$ cat src/rtl/range_frame_sender.sv
// Buffers up to DEPTH samples, then streams them as one go..finish framed burst
// and reports the unsigned range (max-min) of the samples in that frame.
module range_frame_sender #(
    parameter int WIDTH = 16,
    parameter int DEPTH = 8
) (
    input  logic                     clock,
    input  logic                     reset,
    input  logic                     wr_en,
    input  logic [WIDTH-1:0]         wr_data,
    input  logic                     start,
    output logic [WIDTH-1:0]         data_out,
    output logic                     go,
    output logic                     finish,
    output logic                     busy,
    output logic [$clog2(DEPTH):0]   count,
    output logic [WIDTH-1:0]         frame_range,
    output logic                     empty_err,
    output logic                     wr_drop
);

    localparam int AW = $clog2(DEPTH);
    localparam int CW = AW + 1;
    localparam logic [CW-1:0] DEPTH_C = CW'(DEPTH);
    localparam logic [CW-1:0] ONE_C   = {{(CW-1){1'b0}}, 1'b1};
    localparam logic [CW-1:0] ZERO_C  = {CW{1'b0}};

    typedef enum logic [1:0] {
        IDLE   = 2'd0,
        GO     = 2'd1,
        STREAM = 2'd2,
        FIN    = 2'd3
    } state_t;

    state_t             state_r;
    state_t             state_next_s;
    logic [WIDTH-1:0]   mem_r [DEPTH];
    logic [CW-1:0]      count_r;
    logic [AW-1:0]      rd_ptr_r;
    logic [WIDTH-1:0]   run_max_r;
    logic [WIDTH-1:0]   run_min_r;
    logic [WIDTH-1:0]   frame_range_r;
    logic               empty_err_r;
    logic               wr_drop_r;
    logic               accept_wr_s;
    logic               accept_start_s;
    logic               drop_wr_s;
    logic               empty_start_s;

    function automatic logic [WIDTH-1:0] umax(input logic [WIDTH-1:0] a, input logic [WIDTH-1:0] b);
        return (a > b) ? a : b;
    endfunction

    function automatic logic [WIDTH-1:0] umin(input logic [WIDTH-1:0] a, input logic [WIDTH-1:0] b);
        return (a < b) ? a : b;
    endfunction

    // Next-state and transaction decode; start has priority over a same-cycle write
    always_comb begin
        state_next_s   = state_r;
        accept_wr_s    = 1'b0;
        accept_start_s = 1'b0;
        drop_wr_s      = 1'b0;
        empty_start_s  = 1'b0;
        case (state_r)
            IDLE: begin
                if (start) begin
                    drop_wr_s = wr_en;
                    if (count_r != ZERO_C) begin
                        accept_start_s = 1'b1;
                        state_next_s   = GO;
                    end else begin
                        empty_start_s = 1'b1;
                    end
                end else if (wr_en) begin
                    if (count_r < DEPTH_C) begin
                        accept_wr_s = 1'b1;
                    end else begin
                        drop_wr_s = 1'b1;
                    end
                end else begin
                    state_next_s = IDLE;
                end
            end
            GO: begin
                drop_wr_s    = wr_en;
                state_next_s = (count_r > ONE_C) ? STREAM : FIN;
            end
            STREAM: begin
                drop_wr_s = wr_en;
                if ({1'b0, rd_ptr_r} == (count_r - ONE_C)) begin
                    state_next_s = FIN;
                end else begin
                    state_next_s = STREAM;
                end
            end
            FIN: begin
                drop_wr_s    = wr_en;
                state_next_s = IDLE;
            end
            default: begin
                state_next_s = IDLE;
            end
        endcase
    end

    // State register
    always_ff @(posedge clock or posedge reset) begin
        if (reset) begin
            state_r <= IDLE;
        end else begin
            state_r <= state_next_s;
        end
    end

    // Fill level, read pointer, running extremes and status flags
    always_ff @(posedge clock or posedge reset) begin
        if (reset) begin
            count_r       <= ZERO_C;
            rd_ptr_r      <= {AW{1'b0}};
            run_max_r     <= {WIDTH{1'b0}};
            run_min_r     <= {WIDTH{1'b1}};
            frame_range_r <= {WIDTH{1'b0}};
            empty_err_r   <= 1'b0;
            wr_drop_r     <= 1'b0;
        end else begin
            empty_err_r <= empty_start_s;
            wr_drop_r   <= wr_drop_r | drop_wr_s;
            if (accept_wr_s) begin
                count_r   <= count_r + ONE_C;
                run_max_r <= umax(run_max_r, wr_data);
                run_min_r <= umin(run_min_r, wr_data);
            end else if (state_r == FIN) begin
                count_r   <= ZERO_C;
                run_max_r <= {WIDTH{1'b0}};
                run_min_r <= {WIDTH{1'b1}};
            end else begin
                count_r <= count_r;
            end
            if (accept_start_s) begin
                rd_ptr_r      <= {AW{1'b0}};
                frame_range_r <= run_max_r - run_min_r;
            end else if ((state_r == GO) || (state_r == STREAM)) begin
                rd_ptr_r <= rd_ptr_r + {{(AW-1){1'b0}}, 1'b1};
            end else begin
                rd_ptr_r <= rd_ptr_r;
            end
        end
    end

    // Sample storage; contents are irrelevant until written, so no reset
    always_ff @(posedge clock) begin
        if (accept_wr_s) begin
            mem_r[count_r[AW-1:0]] <= wr_data;
        end
    end

    // Outputs decoded purely from registered state and datapath
    always_comb begin
        data_out = {WIDTH{1'b0}};
        case (state_r)
            GO, STREAM: data_out = mem_r[rd_ptr_r];
            default:    data_out = {WIDTH{1'b0}};
        endcase
        go          = (state_r == GO);
        finish      = (state_r == FIN);
        busy        = (state_r != IDLE);
        count       = count_r;
        frame_range = frame_range_r;
        empty_err   = empty_err_r;
        wr_drop     = wr_drop_r;
    end

endmodule

$ cat config.mk
export PLATFORM = asap7
export DESIGN_NAME = range_frame_sender
export DESIGN_NICKNAME = d
export VERILOG_FILES = /design/src/rtl/range_frame_sender.sv
export SDC_FILE = /design/constraint.sdc
export NUM_CORES = 1
export LEC_CHECK = 0
export ABC_AREA = 1
export BUFFER_PORTS_ARGS = -buffer_cell BUFx2_ASAP7_75t_R
export CORE_MARGIN = 3
export CORE_UTILIZATION = 35
export CORNER = TC
export CTS_CLUSTER_DIAMETER = 5
export DETAILED_ROUTE_END_ITERATION = 12
export GPL_TIMING_DRIVEN = 0
export MAX_ROUTING_LAYER = M5
export SKIP_LAST_GASP = 1
export SYNTH_ARGS = -nofsm -noshare
export SYNTH_HDL_FRONTEND = slang
export SYNTH_SLANG_ARGS = --single-unit
export TNS_END_PERCENT = 100
$ cat constraint.sdc
# times in ps, capacitances in fF
create_clock -name clock -period 955 [get_ports clock]
set_clock_uncertainty 20 [all_clocks]
set_input_delay 95.5 -clock clock [delete_from_list [all_inputs] [get_ports clock]]
set_output_delay 95.5 -clock clock [all_outputs]
set_load 3 [all_outputs]
# [Yosys cells after proc, flatten, opt, wreduce, memory -nomap -nowiden]
# Memories as Yosys holds them, arrays and structs flattened.
# Cells that the tools add are included.
[word_totals] reg_bits=59 mem_bits_rw=128 input_bits=20 output_inout_bits=41 memories=1
[classes] n_addsub=4 magnitude_cmp=4 n_eq_ne=8 muxes=33 n_bitwise=1 reduce_logical=11
[mem_list] memory="mem_r" words=8 word_bits=16 read_ports=1 rd_clocked_by_memory_dff=0 write_ports=1 line_no="37" source="logic [WIDTH-1:0] mem_r [DEPTH];"
[op_table] operator="$mux W16" n=7
[op_table] operator="$mux W1" n=17
[op_table] operator="$gt A16 B16 Y1" n=1
[op_table] operator="$lt A16 B16 Y1" n=1
[op_table] operator="$sub A16 B16 Y16" n=1
[op_table] operator="$mux W4" n=2
[op_table] operator="$pmux W2 S4" n=1
[op_table] operator="$mux W2" n=3
[op_table] operator="$mux W3" n=2
[op_table] operator="$ne A3 B3 Y1 const B" n=2
[op_table] operator="$reduce_and A2 Y1" n=3
[op_table] operator="$reduce_bool A2 Y1" n=3
[op_table] operator="$add A4 B1 Y4 const B" n=1
[op_table] operator="$eq A2 B2 Y1 const B" n=2
[op_table] operator="$eq A3 B4 Y1" n=1
[op_table] operator="$gt A4 B1 Y1 const B" n=1
[op_table] operator="$lt A4 B4 Y1 const B" n=1
[op_table] operator="$ne A2 B2 Y1 const B" n=2
[op_table] operator="$reduce_bool A4 Y1" n=1
[op_table] operator="$sub A4 B1 Y4 const B" n=1
[op_table] operator="$add A3 B1 Y3 const B" n=1
[op_table] operator="$reduce_or A3 Y1" n=1
[op_table] operator="$eq A2 B1 Y1 const B" n=1
[op_table] operator="$logic_not A2 Y1" n=1
[op_table] operator="other kinds (4)" n=4

# [Longest topological paths before layout]
# Gate-level depths: netlist (run 1).
[logic_depth] ltp_word=7 mapped_depth=13

# [Least setup slack after synthesis (run 1)]
# OpenSTA, ideal clock, no wires.
[synth_timing] kind="input to register" from="in wr_data[3]" to="reg run_max_r[14]" setup_time_ps=28.2 arrival_time_ps=309.3 required_ps=906.8 setup_slack_ps=597.5 path_stages=12 path_buffers=2 path_cell_list="BUFx6f > XOR2x2 > NAND2x2 > NOR2x2 > NAND2x2 > INVx2 > NAND2x1 > NOR2x1 > AOI21x1 > OAI21x1 > BUFx6f > OAI21x1"
[synth_between] elab_chain_len=3
[synth_rtl] item="from (decl)" line_no="10" source="input logic [WIDTH-1:0] wr_data,"
[synth_rtl] item="$gt A16 B16 Y1" line_no="51" source="return (a > b) ? a : b;"
[synth_rtl] item="$ne A2 B2 Y1 (no line)"
[synth_rtl] item="$reduce_and A2 Y1 (no line)"
[synth_rtl] item="to (signal assigned)" line_no="121" source="run_max_r <= {WIDTH{1'b0}};"
[synth_rtl] item="to (signal assigned)" line_no="131" source="run_max_r <= umax(run_max_r, wr_data);"
[synth_rtl] item="to (signal assigned)" line_no="135" source="run_max_r <= {WIDTH{1'b0}};"
[synth_rtl] item="to (decl)" line_no="40" source="logic [WIDTH-1:0] run_max_r;"
# No other way between the ends.
# A chain may end at the register's enable or synchronous reset.

# [Worst setup path after layout (run 1)]
[layout_timing] from="reg rd_ptr_r[0]" to="out data_out[5]"
[layout_between] elab_chain_len=2
[layout_rtl] item="from (decl)" line_no="39" source="logic [AW-1:0] rd_ptr_r;"
[layout_rtl] item="from (signal assigned)" line_no="120" source="rd_ptr_r <= {AW{1'b0}};"
[layout_rtl] item="from (signal assigned)" line_no="141" source="rd_ptr_r <= {AW{1'b0}};"
[layout_rtl] item="from (signal assigned)" line_no="144" source="rd_ptr_r <= rd_ptr_r + {{(AW-1){1'b0}}, 1'b1};"
[layout_rtl] item="$mem_v2 Z8 W16"
[layout_rtl] item="$mux W16" line_no="161" source="case (state_r)"
[layout_rtl] item="to (decl)" line_no="12" source="output logic [WIDTH-1:0] data_out,"
# No other way between the ends.

==> results.json, run 1 <==
{
  "status": "finished, final reports clean",
  "gp_congestion": 0.6005,
  "ant_nets": 0,
  "yosysUniqueCellTypes": 39,
  "synth-seq-area-share_pct": 37.94,
  "routed_wl_um": 3645,
  "maxCapViolations": 0,
  "wl_m4_um": 252,
  "syn_avg_cell_area_um2": 0.1279,
  "rsz0062_at_grt": "no",
  "clkPwrFrac_pct": 13.9,
  "cts.sinks": 187,
  "p_sw_share_pct": 40.65,
  "setup_viol_count_final": 0,
  "drt_iter0_markers": 181,
  "grt_pass1_vias": 9890,
  "power_switching_mw": 0.5897,
  "r2r_cells": 12,
  "p_comb_share_pct": 53.4,
  "max_slew.worst_pin.slew_ps": 125.7,
  "path_cells": "INVx1 -> BUFx2 -> BUFx2 -> AO21x1 -> AO21x1 -> AO21x1 -> AOI21x1 -> BUFx2",
  "syn_area_um2": 157.3,
  "grt_pass1_wl_um": 5557,
  "start_util_pct": 35.75,
  "holdBufCountCts": 0,
  "placementRows": 77,
  "numCtsBuffers": 17,
  "synth-xor-area-share_pct": 4.282,
  "clk_pin_slew_ps": 21,
  "p_int_mw": 0.8608,
  "start_kind": "register",
  "drive_gt1_share_pct": 22.46,
  "vias": 10850,
  "fin_nets": 1388,
  "hold_violations": 0,
  "routed_via_density": 7.073,
  "synth_warnings": 1,
  "drt-m2-wl_um": 1561,
  "die_w_um": 27.20,
  "cellPowerDensity_mw_per_mm2": 8238,
  "grt_use_total_pct": 7.777,
  "critPathMaxFanout": 10,
  "cts_resized": 0,
  "die_h_um": 27.20,
  "power_frac_seq_pct": 32.7,
  "whs_ps": 6.945,
  "fp.dieArea_um2": 739.8,
  "finalWorstPathRequiredPeriod_ps": 494.1,
  "io_buffers": 58,
  "synth_fa_ha_area_share_pct": 0.6302,
  "cts_buffer_depth": 2,
  "synth_cells": 1230,
  "post-place-cells": 1502,
  "grt_overflow": 0,
  "route.m3.wl_um": 1714,
  "relSlewSlack_pct": 60.73,
  "clock.fmax_mhz": 2024,
  "area_growth_pct": 11.94,
  "synth_comb_area_leader": "compound AO/OA/AOI/OAI gates",
  "cpMaxStageDelayCell": "DFFASRHQNx1",
  "diodes": 0,
  "io_pins": 61,
  "clk_latency_ps": 94,
  "slew_viol_final": 0,
  "critical_path_class": "register to primary output",
  "wl_per_cell_um": 2.376,
  "cts_root_buf": "BUFx4",
  "critPathCaptureType": "primary output",
  "synth_seq_cells": 187,
  "required_ps": 840,
  "place.detailed.hpwl_um": 2817,
  "core_area_um2": 440.1,
  "leakage_nw": 138.9,
  "instances_no_fill": 1534,
  "fin_tns_setup_ps": 0,
  "period_share_pct": 51.74,
  "cpPeakStageDelay_ps": 73,
  "htreeDepth": 4,
  "first_pass_iters": 4,
  "worstPathArrival_ps": 379,
  "grt_max_degree": 24,
  "synth-simple-area-share_pct": 21.49,
  "synth_compound_area_share_pct": 27.51,
  "cts_tree": "done",
  "hp-class": "input pin to asynchronous set/reset pin",
  "postCtsSetupBuffers": 0,
  "drc": 0,
  "max-vdd-ir-drop_mv": 2.267
}
## layout make-up
class | count | area [µm²]
tie | 59 | 2.581
tap | 154 | 4.491
sequential | 187 | 59.69
clock inverter | 11 | 2.726
buffer | 89 | 7.800
inverter | 111 | 4.986
fill | 2159 | 264.0
clock buffer | 21 | 4.199
multi-input combinational | 842 | 84.81
timing repair buffer | 60 | 4.811
## kinds of logic after synthesis
kind of cell / count (synthesis)
compound gates: 447
simple gates: 346
buf+inv: 200
flops: 187
xor+xnor: 42
fa+ha+maj: 7
other cells: 1
## registers in the layout, indices dropped and copies added, names as in the netlist
signal       flops
empty_err        1
rd_ptr_r         3
wr_drop          1
run_max_r       16
frame_range     16
run_min_r       16
mem_r          128
count            4
state_r          2
## worst max-delay path, delay by kind of cell, from the launching register on
| family | cells | cell delay, ps |
|---|---|---|
| buffers and inverters | 4 | 118 |
| DFF | 1 | 73 |
| AOI/OAI and AO/OA | 4 | 94 |
## layout by cell type (no fill, tap or decap), types with 9 or more instances in the layout
cell,Yosys,final
NOR2x1,201,201
AND3x1,12,12
AO21x1,316,316
XNOR2x2,10,10
AOI22x1,9,9
BUFx3,23,23
AOI21x1,58,58
AND2x2,20,20
OA21x2,11,11
NOR2x2,26,26
INVx1,104,103
XOR2x2,32,32
OAI21x1,48,48
BUFx10,0,17
TIEHIx1,1,59
DFFASRHQNx1,59,59
DFFHQNx1,128,128
BUFx2,55,114
NAND3x1,19,19
NAND2x1,47,47
## cell usage after synthesis
cell type	instances	share of area (%)
OA21x2	11	0.71
AOI211x1	1	0.11
DFFHQNx1	128	24
DFFASRHQNx1	59	14
BUFx3	23	1.3
OAI22x1	1	0.093
NOR3x1	1	0.10
OR2x2	6	0.33
AO21x1	316	18
INVx1	104	2.9
MAJx2	6	0.50
BUFx4f	2	0.15
NOR2x2	26	2.4
OR4x1	1	0.065
OR3x1	4	0.22
AND2x2	20	1.1
INVx3	1	0.046
NAND2x2	5	0.46
BUFx6f	7	0.65
OA22x2	1	0.093
NAND2x1	47	2.6
AO22x1	1	0.083
XOR2x2	32	3.3
NOR2x1	201	11
BUFx2	55	2.5
AND3x1	12	0.67
OAI21x1	48	3.6
FAx1	1	0.13
INVx2	6	0.22
BUFx12f	2	0.33
AOI21x1	58	4.3
AOI22x1	9	0.83
XNOR2x2	10	1.0
AND2x4	2	0.19
TIEHIx1	1	0.028
AND3x4	1	0.13
NAND3x1	19	1.9
AO211x2	1	0.15
OR5x1	1	0.074
## power by group through the flow
stage | combinational, mW | sequential [mW] | clock [mW]
finish | 0.774 | 0.475 | 0.202
global route | 0.815 | 0.481 | 0.211
CTS | 0.780 | 0.475 | 0.203
detailed placement | 0.777 | 0.483 | 0
global placement | 0.773 | 0.483 | 0
floorplan | 0.661 | 0.475 | 0
## worst paths after layout
path                                                 start  slack, ps                         end
worst max-delay path               rd_ptr_r[0]$_DFFE_PP0P_        461                 data_out[5]
worst min-delay path                                 reset          7  frame_range[2]$_DFFE_PP0P_
worst max register to register    run_max_r[1]$_DFFE_PP0P_        583   run_max_r[11]$_DFFE_PP0P_
worst min register to register  frame_range[2]$_DFFE_PP0P_         38  frame_range[2]$_DFFE_PP0P_
max in group asynchronous                            reset        783    run_min_r[2]$_DFFE_PP1P_
min in group clock                                   wr_en         10           wr_drop$_DFF_PP0_
## layer usage
layer / track usage (%) / vias to the layer above / share of wire, %
M3: 11.56 / 434 / 47
M1: - / 4222 / -
M5: 1.611 / 0 / 3.2
M4: 1.415 / 66 / 6.9
M7: - / - / 0
M2: 14.43 / 6128 / 43
M6: - / 0 / 0
## through the flow
step	worst slack [ps]	utilization, %	total power [mW]	cell area, µm²
after detailed placement	553.5	38.44	1.261	169.2
final	460.9	40.01	1.451	176.1
after global placement	488.8	38.31	1.256	168.6
after global routing	441.6	40.01	1.506	176.1
after floorplan	587.4	-	1.136	159.9
after CTS	460.1	40.01	1.458	176.1
Power figures use the tool's default switching activity.
==> run 2, diff against run 1 <==
--- a/config.mk
+++ b/config.mk
@@ -5,7 +5,7 @@
 export SDC_FILE = /design/constraint.sdc
 export NUM_CORES = 1
 export LEC_CHECK = 0
-export ABC_AREA = 1
+export ABC_AREA = 0
 export BUFFER_PORTS_ARGS = -buffer_cell BUFx2_ASAP7_75t_R
 export CORE_MARGIN = 3
 export CORE_UTILIZATION = 35
==> constraint.sdc (replaced) <==
# times in ps, capacitances in fF
create_clock -name clock -period 470 [get_ports clock]
set_clock_uncertainty 20 [all_clocks]
set_input_delay 47 -clock clock [delete_from_list [all_inputs] [get_ports clock]]
set_output_delay 47 -clock clock [all_outputs]
set_load 3 [all_outputs]
==> run 2 against run 1 <==
Final cell count down 3.1%. Sequential cell count unchanged. Final area down 3.1%. Non-clock buffer count up 22. Synthesized cell count down 5.4%. Wire length up 6.2%. Area after synthesis down 4.3%. Critical endpoint is now data_out[1].
==> results.json, run 2 <==
{
  "grt_overflow": 0,
  "largest_reg_flops": 128,
  "yosysUniqueCellTypes": 40,
  "synth_cells": 1164,
  "cts_tree": "done",
  "gp_congestion": 0.6200,
  "first_pass_iters": 6,
  "io_pins": 61,
  "synth_warnings": 1,
  "drt_iter0_markers": 244,
  "critPathCaptureType": "primary output",
  "ant_nets": 0,
  "wl_per_cell_um": 2.604,
  "vias": 10883,
  "synth_seq_cells": 187,
  "r2r_cells": 9,
  "syn_area_um2": 150.6,
  "reg2reg_to": "run_min_r[3]$_DFFE_PP1P_",
  "die_h_um": 26.74,
  "start_kind": "register",
  "synth_top_area_share_pct": 24.79,
  "area_growth_pct": 13.36,
  "cts_root_buf": "BUFx4",
  "numCtsBuffers": 17,
  "grt_use_total_pct": 8.393,
  "fin_tns_setup_ps": 0,
  "maxCapViolations": 0,
  "clock.fmax_mhz": 2198,
  "drive_gt1_share_pct": 32.69,
  "hp-class": "input pin to asynchronous set/reset pin",
  "ff_latch_area_um2": 59.69,
  "clk_pin_slew_ps": 19,
  "dpl_cell_area_um2": 162.5,
  "leakage_nw": 138.7,
  "cts.sinks": 187,
  "io_buffers": 60,
  "slew_viol_final": 0,
  "place.detailed.hpwl_um": 2845,
  "core_area_um2": 418.8,
  "postCtsSetupBuffers": 0,
  "final_cell_mix": "BUFx2, AO21x1, INVx1",
  "stdcell_area_um2": 170.7,
  "status": "finished, final reports clean",
  "fin_nets": 1345,
  "multi_input_area_um2": 78.03,
  "fp.dieArea_um2": 715.1,
  "period_share_pct": 96.82,
  "dominantRegCellSynth": "DFFHQNx1",
  "htreeDepth": 4,
  "yosysMostFrequentCell": "AO21x1",
  "cellPowerDensity_mw_per_mm2": 15110,
  "yosys.area.top_type": "DFFHQNx1",
  "die_w_um": 26.74,
  "drc": 0,
  "rsz0062_at_grt": "no",
  "fill_cells": 2086,
  "cts_buffer_depth": 2,
  "yosys-top-cells-area": "DFFHQNx1, DFFASRHQNx1, AO21x1",
  "placementRows": 75,
  "critPathMaxFanout": 10,
  "start_util_pct": 35.95,
  "synth_common_cells": "AO21x1, INVx1, DFFHQNx1",
  "max_slew.worst_pin.slew_ps": 103.3,
  "rrSetupSlack_ps": 42,
  "max-vdd-ir-drop_mv": 4.091,
  "syn_avg_cell_area_um2": 0.1294,
  "worstPathArrival_ps": 388,
  "async_flop_share_pct": 31.55,
  "grt_max_degree": 29,
  "grt_pass1_wl_um": 5718,
  "instances_no_fill": 1487,
  "synth-seq-area-share_pct": 39.64,
  "diodes": 0,
  "finalWorstPathRequiredPeriod_ps": 455.0,
  "final_common_cell": "BUFx2",
  "relSlewSlack_pct": 67.71,
  "required_ps": 403,
  "post-place-cells": 1434,
  "grt_pass1_vias": 9818,
  "clk_latency_ps": 88,
  "setup_viol_count_final": 0,
  "critical_path_class": "register to primary output",
  "routed_wl_um": 3872,
  "routed_via_density": 7.319,
  "hold_violations": 0,
  "r2r_start": "run_min_r[14]$_DFFE_PP1P_"
}
[run 2: cell types whose count changed after synthesis, sizes merged, moves of 35 or more]
cell and delta:
AND3 +35, AO21 -172, AOI21 -54, NAND2 +38, NOR2 -103, OA211 +78, OAI21 -45, OR3 +43
[run 2: layout make-up]
cell class | instances | share of cell area [%]
multi-input combinational | 756 | 45.72
sequential | 187 | 34.97
buffer | 88 | 4.134
timing repair buffer | 83 | 3.835
inverter | 132 | 3.391
tap | 150 | 2.563
clock buffer | 21 | 2.511
tie | 59 | 1.512
clock inverter | 11 | 1.367
[run 2: repair_timing]
action	in CTS	in global routing
resized for setup	0	2
hold endpoints to repair	39	0
hold buffers	21	0
setup endpoints to repair	0	13
[run 2: worst max-delay path by stage]
stage | endpoint | cells after the start | slack (ps) | start
2_1_floorplan | run_min_r[2]$_DFFE_PP1P_ | 9 | 77 | state_r[1]$_DFFE_PP0P_
3_3_place_gp | run_min_r[4]$_DFFE_PP1P_ | 9 | 48 | run_min_r[14]$_DFFE_PP1P_
3_5_place_dp | run_min_r[3]$_DFFE_PP1P_ | 9 | 47 | run_min_r[14]$_DFFE_PP1P_
4_1_cts | data_out[10] | 8 | 7 | rd_ptr_r[0]$_DFFE_PP0P_
5_1_grt | data_out[1] | 6 | 2 | rd_ptr_r[1]$_DFFE_PP0P_
6_report | data_out[1] | 6 | 15 | rd_ptr_r[1]$_DFFE_PP0P_
[run 2: cells by family after synthesis]
kind of cell    share of synthesized area [%]
compound gates                          23.02
xor+xnor                                5.248
fa+ha+maj                               1.617
buf+inv                                 8.502
flops                                   39.64
other cells                           0.02905
simple gates                            21.94
[run 2: routing by layer]
| metal | vias up | wire, µm | part of all wire, % | global-route usage (%) |
|---|---|---|---|---|
| M1 | 4153 | - | - | - |
| M2 | 6140 | 1568 | 40 | 15.08 |
| M3 | 522 | 1909 | 49 | 13.15 |
| M4 | 68 | 272 | 7.0 | 1.125 |
| M5 | 0 | 121 | 3.1 | 1.813 |
| M6 | 0 | 0 | 0 | - |
| M7 | - | 0 | 0 | - |
[run 2: report_power, final]
group / internal [mW] / total, mW / switching, mW / leakage (nW)
Clock: 0.209 / 0.415 / 0.206 / 8.28
Combinational: 0.668 / 1.32 / 0.656 / 92.0
Sequential: 0.715 / 0.840 / 0.125 / 38.4
Total: 1.59 / 2.58 / 0.986 / 139
[run 2: per-stage QoR]
stage	worst slack (ps)	hold slack, ps	utilization (%)	total power [mW]
3_5_place_dp	47.04	44.88	38.80	2.179
2_1_floorplan	76.57	34.64	-	1.919
6_report	14.97	8.184	40.76	2.579
5_1_grt	1.748	2.719	40.76	2.666
4_1_cts	7.407	3.637	40.75	2.588
3_3_place_gp	47.93	46.14	38.65	2.170
[run 2: critical path: stages (launching register included)]
cell and delay [ps]:
DFFASRHQNx1 88, INVx1 36, BUFx2 42, OA211x2 45, OR3x1 36, AND3x1 23, BUFx2 25
==> run 3, diff against run 2 <==
--- a/config.mk
+++ b/config.mk
@@ -7,6 +7,8 @@
 export LEC_CHECK = 0
 export ABC_AREA = 0
 export BUFFER_PORTS_ARGS = -buffer_cell BUFx2_ASAP7_75t_R
+export CELL_PAD_IN_SITES_DETAIL_PLACEMENT = 0
+export CELL_PAD_IN_SITES_GLOBAL_PLACEMENT = 1
 export CORE_MARGIN = 3
 export CORE_UTILIZATION = 35
 export CORNER = TC
@@ -14,6 +16,7 @@
 export DETAILED_ROUTE_END_ITERATION = 12
 export GPL_TIMING_DRIVEN = 0
 export MAX_ROUTING_LAYER = M5
+export PLACE_DENSITY_LB_ADDON = 0.1
 export SKIP_LAST_GASP = 1
 export SYNTH_ARGS = -nofsm -noshare
 export SYNTH_HDL_FRONTEND = slang
==> run 3 against run 2 <==
Utilization hardly changed. Sequential cell count stayed put. Combinational power hardly changed. Sequential power hardly changed. Worst setup slack better by 8.3 ps.
==> results.json, run 3 (synthesized netlist as in run 2, its figures left out) <==
{
  "setup_viol_count_final": 0,
  "drt-m2-wl_um": 1887,
  "multi_input_area_um2": 78.03,
  "vias": 10794,
  "endpoint": "data_out[12]",
  "reg2reg_to": "run_min_r[0]$_DFFE_PP1P_",
  "fp.dieArea_um2": 715.1,
  "cpMaxStageDelayCell": "DFFASRHQNx1",
  "crit_family": "buffers and inverters",
  "largest_reg_flops": 128,
  "slew_viol_final": 0,
  "leakage_nw": 139.2,
  "maxCapViolations": 0,
  "drt_iter0_markers": 199,
  "cts_root_buf": "BUFx4",
  "max_slew.worst_pin.slew_ps": 100.5,
  "rsz0062_at_grt": "no",
  "grt_use_total_pct": 8.467,
  "max-vdd-ir-drop_mv": 3.849,
  "htreeDepth": 4,
  "clock.fmax_mhz": 2239,
  "routed_wl_um": 3911,
  "place.detailed.hpwl_um": 2962,
  "fill_cells": 2252,
  "hp-class": "input pin to register",
  "critical_path_buf_inv_count": 3,
  "route.m3.wl_um": 1701,
  "critical_path.startpoint": "rd_ptr_r[0]$_DFFE_PP0P_",
  "instances_no_fill": 1491,
  "io_buffers": 60,
  "fin_nets": 1349,
  "r2r_cells": 8,
  "path_cells": "BUFx2 -> BUFx2 -> NAND2x1 -> OA211x2 -> OR3x1 -> AND3x1 -> BUFx2",
  "cellPowerDensity_mw_per_mm2": 15130,
  "wl_m4_um": 218,
  "drc": 0,
  "gp_congestion": 0.6021,
  "critPathMaxFanout": 15,
  "status": "finished, final reports clean",
  "clk_latency_ps": 88,
  "grt_max_degree": 23,
  "die_h_um": 26.74,
  "routed_via_density": 7.239,
  "period_share_pct": 95.05,
  "cts.sinks": 187,
  "finalWorstPathRequiredPeriod_ps": 446.7,
  "final_common_cell": "BUFx2",
  "start_kind": "register",
  "placementRows": 75,
  "hold_violations": 0,
  "worstPathArrival_ps": 380,
  "critical_path_class": "register to primary output",
  "clk_pin_slew_ps": 20,
  "fin_tns_setup_ps": 0,
  "numCtsBuffers": 17,
  "crit_top_cell": "BUFx2",
  "die_w_um": 26.74,
  "critPathCaptureType": "primary output",
  "required_ps": 403,
  "rrSetupSlack_ps": 49,
  "grt_overflow": 0,
  "post-place-cells": 1434,
  "wl_per_cell_um": 2.623,
  "core_area_um2": 418.8,
  "final_cell_mix": "BUFx2, AO21x1, INVx1",
  "area_growth_pct": 13.42,
  "drive_gt1_share_pct": 32.89,
  "first_pass_iters": 4,
  "cts_tree": "done",
  "diodes": 0,
  "grt_pass1_wl_um": 5726,
  "ff_latch_area_um2": 59.69,
  "cts_buffer_depth": 2,
  "cp.depth": 7,
  "relSlewSlack_pct": 68.60,
  "grt_pass1_vias": 9611,
  "r2r_start": "run_min_r[14]$_DFFE_PP1P_",
  "start_util_pct": 35.95,
  "io_pins": 61,
  "cpPeakStageDelay_ps": 57,
  "ant_nets": 0
}
-- run 3: cell types whose count changed in the layout (fill, tap and decap cells not counted), sizes merged --
cell,change
BUF,+5
CKINVDC,-2
INV,+1
-- run 3: stage by stage --
stage	hold slack (ps)	setup WS [ps]	area [µm²]	total power [mW]	util, %
2_1_floorplan	34.64	76.57	153.1	1.919	-
3_3_place_gp	46.15	36.87	161.9	2.179	38.65
3_5_place_dp	45.60	47.68	162.5	2.182	38.80
4_1_cts	0.5316	4.768	170.6	2.601	40.74
5_1_grt	1.643	1.033	170.8	2.684	40.78
6_report	4.330	23.28	170.8	2.584	40.78
-- run 3: layout make-up --
type	count	area share, %
Sequential cell	187	34.95
Buffer	87	4.107
Tap cell	150	2.561
Timing Repair Buffer	88	4.064
Tie cell	59	1.511
Clock buffer	22	2.741
Inverter	132	3.389
Clock inverter	10	0.9818
Multi-Input combinational cell	756	45.69
-- run 3: per-layer routing --
metal  global-route usage (%)  vias up  part of all wire, %
M7                          -        -                    0
M6                          -        0                    0
M5                      1.752        0                  2.7
M4                      1.434       63                  5.6
M3                      11.76      386                   43
M2                      16.79     6186                   48
M1                          -     4159                    -
-- run 3: worst min-delay path by stage --
stage                           startpoint                     endpoint  slack [ps]  depth (start not counted)
6_report                        wr_data[4]     run_min_r[4]$_DFFE_PP1P_           4                          4
3_3_place_gp   frame_range[15]$_DFFE_PP0P_  frame_range[15]$_DFFE_PP0P_          46                          1
4_1_cts                        wr_data[14]       mem_r[7][14]$_DFFE_PP_         0.5                          3
3_5_place_dp   frame_range[15]$_DFFE_PP0P_  frame_range[15]$_DFFE_PP0P_          46                          1
2_1_floorplan                   wr_data[9]     run_min_r[9]$_DFFE_PP1P_          35                          2
5_1_grt                         wr_data[4]     run_max_r[4]$_DFFE_PP0P_           2                          3
-- run 3: what timing repair did --
item,in CTS,in global routing
setup buffers,0,2
gates resized for setup,1,2
endpoints found under the hold margin,63,0
hold buffers,24,0
setup endpoints to repair,1,14
gates cloned,0,0
-- run 3: worst min-delay path, stage by stage --
cell	delay, ps
BUFx2	20
BUFx2	32
INVx1	15
AOI22x1	12
-- run 3: where the power goes --
group	internal, mW	total, mW	leakage, nW	switching [mW]
sequential	0.716	0.839	38.4	0.123
clock	0.222	0.419	8.43	0.197
combinational	0.670	1.33	92.4	0.655
total	1.61	2.58	139	0.976
